<file path="src/rtl/mem_arbiter_pkg.sv">
// Shared types for the memory arbiter: line/address/select widths, arbiter
// state encoding and the requester identity used for round-robin fairness.
package mem_arbiter_pkg;

   localparam int LC3B_LINE_W = 128;
   localparam int LC3B_ADDR_W = 12;
   localparam int LC3B_SEL_W  = 16;
   localparam int LC3B_CNT_W  = 16;

   typedef logic [LC3B_LINE_W-1:0] lc3b_line;
   typedef logic [LC3B_ADDR_W-1:0] lc3b_wb_adr;
   typedef logic [LC3B_SEL_W-1:0]  lc3b_word;

   typedef enum logic [2:0] {
      IDLE   = 3'd0,
      BUSY_I = 3'd1,
      BUSY_D = 3'd2,
      DONE_I = 3'd3,
      DONE_D = 3'd4
   } lc3b_arb_state;

   typedef enum logic {
      SIDE_I = 1'b0,
      SIDE_D = 1'b1
   } lc3b_arb_side;

endpackage

</file>
<file path="src/rtl/mem_arbiter_sat_counter.sv">
// Saturating up-counter: holds at all-ones once reached; cleared by the
// asynchronous active-low reset.
module mem_arbiter_sat_counter #(
   parameter int CNT_W = 16
) (
   input  logic             clk,
   input  logic             rst_n,
   input  logic             inc,
   output logic [CNT_W-1:0] cnt
);

   logic [CNT_W-1:0] cnt_q;
   logic [CNT_W-1:0] cnt_d;

   always_comb begin
      cnt_d = cnt_q;
      if (inc && (cnt_q != {CNT_W{1'b1}})) begin
         cnt_d = cnt_q + {{(CNT_W-1){1'b0}}, 1'b1};
      end
   end

   always_ff @(posedge clk or negedge rst_n) begin
      if (!rst_n) begin
         cnt_q <= '0;
      end else begin
         cnt_q <= cnt_d;
      end
   end

   assign cnt = cnt_q;

endmodule

</file>
<file path="src/rtl/mem_arbiter.sv">
// Round-robin arbiter sharing one line-wide memory port between instruction
// fetch and data memory; every output comes straight from a flop.
module mem_arbiter
   import mem_arbiter_pkg::*;
#(
   parameter int LINE_W = LC3B_LINE_W,
   parameter int ADDR_W = LC3B_ADDR_W,
   parameter int SEL_W  = LC3B_SEL_W,
   parameter int CNT_W  = LC3B_CNT_W
) (
   input  logic              clk,
   input  logic              rst_n,
   input  logic              ifetch_read,
   input  logic [ADDR_W-1:0] ifetch_address,
   output logic [LINE_W-1:0] ifetch_rdata,
   output logic              ifetch_resp,
   input  logic              mem_read,
   input  logic              mem_write,
   input  logic [ADDR_W-1:0] mem_address,
   input  logic [LINE_W-1:0] mem_wdata,
   input  logic [SEL_W-1:0]  mem_sel,
   output logic [LINE_W-1:0] mem_rdata,
   output logic              mem_resp,
   output logic              pmem_read,
   output logic              pmem_write,
   output logic [ADDR_W-1:0] pmem_address,
   output logic [LINE_W-1:0] pmem_wdata,
   output logic [SEL_W-1:0]  pmem_sel,
   input  logic [LINE_W-1:0] pmem_rdata,
   input  logic              pmem_resp,
   output logic [CNT_W-1:0]  i_grant_cnt,
   output logic [CNT_W-1:0]  d_grant_cnt,
   output logic [2:0]        dbg_state
);

   lc3b_arb_state     state_q, state_d;
   lc3b_arb_side      last_grant_q, last_grant_d;
   logic              pmem_read_q, pmem_read_d;
   logic              pmem_write_q, pmem_write_d;
   logic [ADDR_W-1:0] pmem_address_q, pmem_address_d;
   logic [LINE_W-1:0] pmem_wdata_q, pmem_wdata_d;
   logic [SEL_W-1:0]  pmem_sel_q, pmem_sel_d;
   logic [LINE_W-1:0] rdata_q, rdata_d;
   logic              ifetch_resp_q, ifetch_resp_d;
   logic              mem_resp_q, mem_resp_d;
   logic              i_inc, d_inc;
   logic              i_req, d_req;

   assign i_req = ifetch_read;
   assign d_req = mem_read | mem_write;

   always_comb begin
      state_d        = state_q;
      last_grant_d   = last_grant_q;
      pmem_read_d    = pmem_read_q;
      pmem_write_d   = pmem_write_q;
      pmem_address_d = pmem_address_q;
      pmem_wdata_d   = pmem_wdata_q;
      pmem_sel_d     = pmem_sel_q;
      rdata_d        = rdata_q;
      ifetch_resp_d  = 1'b0;
      mem_resp_d     = 1'b0;
      i_inc          = 1'b0;
      d_inc          = 1'b0;
      case (state_q)
         IDLE: begin
            // Under contention the side not granted last wins.
            if (d_req && (!i_req || (last_grant_q == SIDE_I))) begin
               state_d        = BUSY_D;
               last_grant_d   = SIDE_D;
               d_inc          = 1'b1;
               pmem_read_d    = !mem_write;
               pmem_write_d   = mem_write;
               pmem_address_d = mem_address;
               pmem_wdata_d   = mem_wdata;
               pmem_sel_d     = mem_sel;
            end else if (i_req) begin
               state_d        = BUSY_I;
               last_grant_d   = SIDE_I;
               i_inc          = 1'b1;
               pmem_read_d    = 1'b1;
               pmem_write_d   = 1'b0;
               pmem_address_d = ifetch_address;
            end
         end
         BUSY_I: begin
            if (pmem_resp) begin
               state_d       = DONE_I;
               pmem_read_d   = 1'b0;
               pmem_write_d  = 1'b0;
               rdata_d       = pmem_rdata;
               ifetch_resp_d = 1'b1;
            end
         end
         BUSY_D: begin
            if (pmem_resp) begin
               state_d      = DONE_D;
               pmem_read_d  = 1'b0;
               pmem_write_d = 1'b0;
               rdata_d      = pmem_rdata;
               mem_resp_d   = 1'b1;
            end
         end
         DONE_I, DONE_D: state_d = IDLE;
         default:        state_d = IDLE;
      endcase
   end

   always_ff @(posedge clk or negedge rst_n) begin
      if (!rst_n) begin
         state_q        <= IDLE;
         last_grant_q   <= SIDE_I;
         pmem_read_q    <= 1'b0;
         pmem_write_q   <= 1'b0;
         pmem_address_q <= '0;
         pmem_wdata_q   <= '0;
         pmem_sel_q     <= '0;
         rdata_q        <= '0;
         ifetch_resp_q  <= 1'b0;
         mem_resp_q     <= 1'b0;
      end else begin
         state_q        <= state_d;
         last_grant_q   <= last_grant_d;
         pmem_read_q    <= pmem_read_d;
         pmem_write_q   <= pmem_write_d;
         pmem_address_q <= pmem_address_d;
         pmem_wdata_q   <= pmem_wdata_d;
         pmem_sel_q     <= pmem_sel_d;
         rdata_q        <= rdata_d;
         ifetch_resp_q  <= ifetch_resp_d;
         mem_resp_q     <= mem_resp_d;
      end
   end

   mem_arbiter_sat_counter #(.CNT_W(CNT_W)) u_i_cnt (
      .clk   (clk),
      .rst_n (rst_n),
      .inc   (i_inc),
      .cnt   (i_grant_cnt)
   );

   mem_arbiter_sat_counter #(.CNT_W(CNT_W)) u_d_cnt (
      .clk   (clk),
      .rst_n (rst_n),
      .inc   (d_inc),
      .cnt   (d_grant_cnt)
   );

   // Both sides see the same response line; only the pulsed side cares.
   assign ifetch_rdata = rdata_q;
   assign mem_rdata    = rdata_q;
   assign ifetch_resp  = ifetch_resp_q;
   assign mem_resp     = mem_resp_q;
   assign pmem_read    = pmem_read_q;
   assign pmem_write   = pmem_write_q;
   assign pmem_address = pmem_address_q;
   assign pmem_wdata   = pmem_wdata_q;
   assign pmem_sel     = pmem_sel_q;
   assign dbg_state    = state_q;

endmodule

</file>
<file path="config.mk">
export PLATFORM = asap7
export DESIGN_NAME = mem_arbiter
export DESIGN_NICKNAME = d
export VERILOG_FILES = /design/src/rtl/mem_arbiter_pkg.sv /design/src/rtl/mem_arbiter_sat_counter.sv /design/src/rtl/mem_arbiter.sv
export SDC_FILE = /design/constraint.sdc
export NUM_CORES = 1
export LEC_CHECK = 0
export BUFFER_PORTS_ARGS = -buffer_cell BUFx2_ASAP7_75t_R
export CAP_MARGIN = 40
export CORE_AREA = 1 1 25.1 25.3
export CORNER = TC
export CTS_BUF_LIST = BUFx8_ASAP7_75t_R
export DETAILED_ROUTE_END_ITERATION = 16
export DIE_AREA = 0 0 26.1 26.3
export PLACE_DENSITY_LB_ADDON = 0.1
export SYNTH_ARGS = -nofsm -noshare
export SYNTH_HDL_FRONTEND = slang
export SYNTH_HIERARCHICAL = 1
export SYNTH_MINIMUM_KEEP_SIZE = 0
export SYNTH_SLANG_ARGS = --single-unit
</file>
<file path="constraint.sdc">
# times in ps, capacitances in fF
create_clock -name clk -period 350 [get_ports clk]
set_input_delay 70 -clock clk [delete_from_list [all_inputs] [get_ports clk]]
set_output_delay 70 -clock clk [all_outputs]
set_load 2 [all_outputs]
</file>
After elaboration in Yosys (flattened, before gate mapping)
Cells that the tools add are included.

storage, ports and cells
  flip-flop bits (word level) = 324
  latch bits = 0
  bits in writable memories = 0
  ROM bits = 0
  bits of input ports = 302
  output and inout bits = 451
  word-level logic and storage cells = 62
  memories kept = 0

operators by class
  add/sub/neg operators = 2
  multipliers = 0
  divide/modulo/power cells = 0
  $lt $le $gt $ge = 0
  equal/unequal tests = 8
  shifts and indexed selects = 0
  muxes and demuxes = 23
  bitwise logic cells = 2
  reductions and logical operators = 15

operators by type and width
  kind                                            count
  adder 16 x 1 -> 16 bit (second input constant)  2
  != test 16 bit (second input constant)          2
  2-to-1 mux 12 bit                               2
  2-to-1 mux 1 bit                                14
  2-to-1 mux 3 bit                                4
  one-hot mux 3 bit (3 select lines)              1
  AND reduction 2 bit                             3
  AND reduction 3 bit                             2
  != test 2 bit (second input constant)           2
  one-hot mux 1 bit (2 select lines)              2
  nonzero test 2 bit                              2
  == test 3 x 1 -> 1 bit (second input constant)  1
  == test 3 x 2 -> 1 bit (second input constant)  1
  logical AND 1 bit                               3
  logical NOT 3 bit                               1
  != test 3 bit (second input constant)           1
  logical NOT 1 bit                               2
  != test 2 x 1 -> 1 bit (second input constant)  1
  OR reduction 2 bit                              1
  logical OR 1 bit                                1
  NOT 1 bit                                       1
  OR 1 bit                                        1

Logic depth before layout (Yosys ltp)
  depth in word-level cells = 6
  mapped depth = 12

Cells and area by module
Netlist, hierarchy kept.

by module, submodules not included
  module                   instances  cells an instance  area each (sq um)  seq. area each (sq um)
  mem_arbiter              1          1,391              195.999            110.691
  mem_arbiter_sat_counter  2          79                 12.101             6.065

Worst setup path before layout
No wires, ideal clock.

  path kind = register to register
  start = reg last_grant_q
  end = reg u_i_cnt.cnt_q[5] (netlist: u_i_cnt/cnt[5])
  library setup time = 18.9 ps
  data arrival time = 343.8 ps
  setup slack = -12.7 ps
  stages on the path, launching flop included = 9
  path buffers = 1
  cells stage by stage = DFFASRHQNx1 INVx1 AO21x1 BUFx2 AND3x1 INVx1 OR4x1 OR4x1 XNOR2x2

on the way
  word-level cells in the longest chain between the ends = 6

RTL lines
  what                      line                           RTL
  start: declaration        mem_arbiter.sv:37              lc3b_arb_side last_grant_q, last_grant_d;
  start signal: assignment  mem_arbiter.sv:123             last_grant_q <= last_grant_d;
  NOT 1 bit                 mem_arbiter.sv:68              if (d_req && (!i_req || (last_grant_q == SIDE_I))) begin
  logical OR 1 bit          mem_arbiter.sv:68
  logical AND 1 bit         mem_arbiter.sv:68
  2-to-1 mux 1 bit          mem_arbiter.sv:68
  2-to-1 mux 1 bit          mem_arbiter.sv:65              case (state_q)
  net i_inc                 mem_arbiter.sv:46              logic i_inc, d_inc;
  logical AND 1 bit         mem_arbiter_sat_counter.sv:17  if (inc && (cnt_q != {CNT_W{1'b1}})) begin
  end signal: assignment    mem_arbiter_sat_counter.sv:26  cnt_q <= cnt_d;
  end: declaration          mem_arbiter_sat_counter.sv:12  logic [CNT_W-1:0] cnt_q;

The timed path passes the listed nets, and every way through them passes these cells.
A chain may end at the register's enable or synchronous reset.

Final worst setup path
  start = reg state_q[0] (netlist: dbg_state[0])
  end = reg pmem_sel_q[0] (netlist: pmem_sel[0])

on the way
  word-level cells in the longest chain between the ends = 2

RTL lines
  what                           line                RTL
  start: declaration             mem_arbiter.sv:36   lc3b_arb_state state_q, state_d;
  start signal: assignment       mem_arbiter.sv:122  state_q <= state_d;
  logical NOT 3 bit              mem_arbiter.sv:65
  AND reduction 2 bit (no line)  -
  end signal: assignment         mem_arbiter.sv:128  pmem_sel_q <= pmem_sel_d;
  end: declaration               mem_arbiter.sv:42   logic [SEL_W-1:0] pmem_sel_q, pmem_sel_d;

No other way between the ends.

==> flow_metrics.tcl <==
set metrics [dict create \
    cp-start-kind "flop" \
    nFillCells 3166 \
    crit_required_ps 426 \
    cts_tree "built" \
    irDropWorstVdd_mv 10.03 \
    vias 16942 \
    syn_inst 1549 \
    total_power_uw 6192 \
    initial_utilization_pct 38.13 \
    yosysWarnings 34 \
    boundaryPins 753 \
    grt_max_degree 148 \
    viasPerCell 6.270 \
    wirelength_um 6419 \
    slowest_stage "DFFASRHQNx1" \
    crit_type "reg2reg" \
    worst_ep_arrival_time_ps 433 \
    crit_fanout 147 \
    worstPathCellList "NAND3x2 > AO211x2 > INVx4 > BUFx24 > AND2x2 > AO21x1" \
    ys_seq_elements 324 \
    drive_gt1_share_pct 40.69 \
    numPortBuffers 752 \
    grt_pass1_wl_um 9279 \
    avgSynthCellArea_um2 0.1422 \
    hold_path_class "in2reg" \
    clk_latency_ps 84 \
    status "finished, violations left" \
    rows 89 \
    die_h_um 26.30 \
    post-cts-setup-buffer-count 0 \
    place.gp.congestion 0.5998 \
    endpoint_kind "flop" \
    rsz0062_at_grt "no" \
    dieWidth_um 26.10 \
    syn_to_final_growth_pct 32.19 \
    relSlewSlack_pct 10.15 \
    powerDensity_nw_per_um2 21270 \
    combPwrFrac_pct 51.5 \
    post-route-min-period_ps 356.9 \
    grt_overflow 0 \
    slowest_delay_ps 78 \
    violations "negative setup slack" \
    final-setup-viol-count 27 \
    synth.distinct_cells 29 \
    drtAntennaViolNets 0 \
    hold_viol 0 \
    seqPwrFrac_pct 33.9 \
    ys_top_cells_by_count "328 x INVx1, 324 x DFFASRHQNx1, 279 x AO21x1" \
    numCtsBuffers 42 \
    final-max-slew-violation-count 0 \
    final_min_period_over_clock_period_pct 102.0 \
    drcViolationCount 0 \
    cts_sinks 324 \
    grtUsageTotal_pct 10.85 \
    antenna_cells 0 \
    dp_hpwl_um 5026 \
    die_area_um2 686.4 \
    synth_seq_area_share_pct 55.78 \
    p_int_uw 3783 \
    cts.clk_slew.worst_paths_ps 15 \
    finish.utilization_pct 50.41 \
    p_sw_share_pct 38.90 \
    root_buffer "BUFx8" \
    first_pass_iters 4 \
    synth-async-reset-ratio_pct 100.0 \
    p_sw_uw 2409 \
    clockBufferDepth 3 \
    post-synth-top-count-cell "INVx1" \
    p_leak_uw 0.1957 \
    setup_tns_ps -121.8 \
    skew_ps 5.062 \
    grt_pass1_vias 15667 \
    core_area_um2 577.4 \
    worstMarginPinSlew_ps 287.5 \
    yosysTopAreaCell "DFFASRHQNx1" \
    nets 2803 \
    wl_per_cell_um 2.376 \
    yosys.area.top_type_share_pct 55.78 \
    htree_levels 2 \
    clockPowerShare_pct 14.6 \
    drtIter0Drc 291 \
    cap_violations 0 \
    synth-main-ff-cell "DFFASRHQNx1" \
    synth_area_leaders "DFFASRHQNx1 56%, AO21x1 11%, INVx1 6.5%" \
    timing.final.ws_setup_ps -6.899 \
    max_clock_freq_mhz 2802 \
    synth_area_um2 220.2 \
]
## through the flow
stage          setup slack [ps]  hold WS, ps  std cells  instance area, µm²
2_1_floorplan             1.570        48.84       1870               234.3
4_1_cts                   34.83       0.7819       2694               290.5
3_3_place_gp              23.09        58.17       2626               280.6
3_5_place_dp              23.40        58.11       2626               280.6
6_report                 -6.899        6.532       2702               291.1
5_1_grt                   14.80      0.01259       2702               291.1
## worst paths after layout
kind	start	to	slack, ps	depth (start not counted)
setup / recovery	dbg_state[0]$_DFFE_PN0P_	pmem_sel[0]$_DFFE_PN0P_	-7	6
hold / removal	pmem_rdata[95]	ifetch_rdata[95]$_DFFE_PN0P_	7	2
setup reg to reg	dbg_state[0]$_DFFE_PN0P_	pmem_sel[0]$_DFFE_PN0P_	-7	6
hold reg to reg	pmem_address[0]$_DFFE_PN0P_	pmem_address[0]$_DFFE_PN0P_	58	1
max in group asynchronous	rst_n	pmem_wdata[12]$_DFFE_PN0P_	191	4
min in group asynchronous	rst_n	ifetch_rdata[30]$_DFFE_PN0P_	18	3
## logic make-up after synthesis
logic type	after synthesis	share of synthesized area [%]
AND/OR/NAND/NOR	337	13.84
XOR/XNOR	19	1.443
flip-flops	324	55.78
AO/OA/AOI/OAI	337	14.45
buffers and inverters	529	14.43
other	3	0.05959
## registers in the layout (all words and copies together), names as in the netlist, 3 cells and up
name and count:
dbg_state 3, ifetch_rdata 128, pmem_address 12, pmem_sel 16
pmem_wdata 128, u_d_cnt/cnt 16, u_i_cnt/cnt 16
## layout by cell type (no fill, tap or decap), types with 12 or more instances in the layout
| cell | Yosys | layout |
|---|---|---|
| BUFx2 | 154 | 760 |
| INVx1 | 328 | 340 |
| DFFASRHQNx1 | 324 | 324 |
| TIEHIx1 | 3 | 324 |
| AO21x1 | 279 | 279 |
| AND2x2 | 145 | 145 |
| NOR2x1 | 135 | 135 |
| BUFx8 | 0 | 53 |
| OR3x1 | 20 | 20 |
| OR4x1 | 16 | 16 |
| OA211x2 | 14 | 14 |
| AOI21x1 | 14 | 14 |
| BUFx3 | 14 | 13 |
| AOI211x1 | 12 | 12 |
## per-layer routing
| metal | global-route usage [%] | vias up | routed length, µm |
|---|---|---|---|
| M1 | - | 6144 | - |
| M4 | 8.455 | 453 | 1187 |
| M5 | 5.141 | 2 | 510 |
| M3 | 18.21 | 1372 | 2555 |
| M7 | 0 | - | 0 |
| M2 | 22.83 | 8971 | 2165 |
| M6 | 0 | 0 | 0 |
## what timing repair did
action / in CTS / in global routing
hold buffers: 1 / 8
setup endpoints to repair: 0 / 0
endpoints found under the hold margin: 37 / 9
resized for setup: 0 / 0
## worst max-delay path, delay by kind of cell (launching register included)
kind                   cells  cell delay [ps]
flip-flops                 1               78
buffers and inverters      2               45
AND/OR/NAND/NOR            2               89
AO/OA/AOI/OAI              2               59
## cell type report
class / instances / area (µm²) / share of cell area [%]
well taps: 178 / 5.190 / 1.783
clock buffers: 52 / 9.098 / 3.125
inverters: 329 / 14.45 / 4.964
flip-flops and latches: 324 / 122.8 / 42.19
multi-input cells: 693 / 65.48 / 22.49
repair buffers: 787 / 59.14 / 20.32
tie cells: 324 / 14.17 / 4.869
clock inverters: 15 / 0.7436 / 0.2554
## power groups by stage
stage | combinational [µW] | clock, µW | sequential [µW]
floorplan | 2380 | 0 | 2090
global placement | 3180 | 0 | 2120
detailed placement | 3190 | 0 | 2120
CTS | 3210 | 916 | 2100
global route | 3340 | 956 | 2130
finish | 3190 | 902 | 2100
Power figures use the tool's default switching activity.
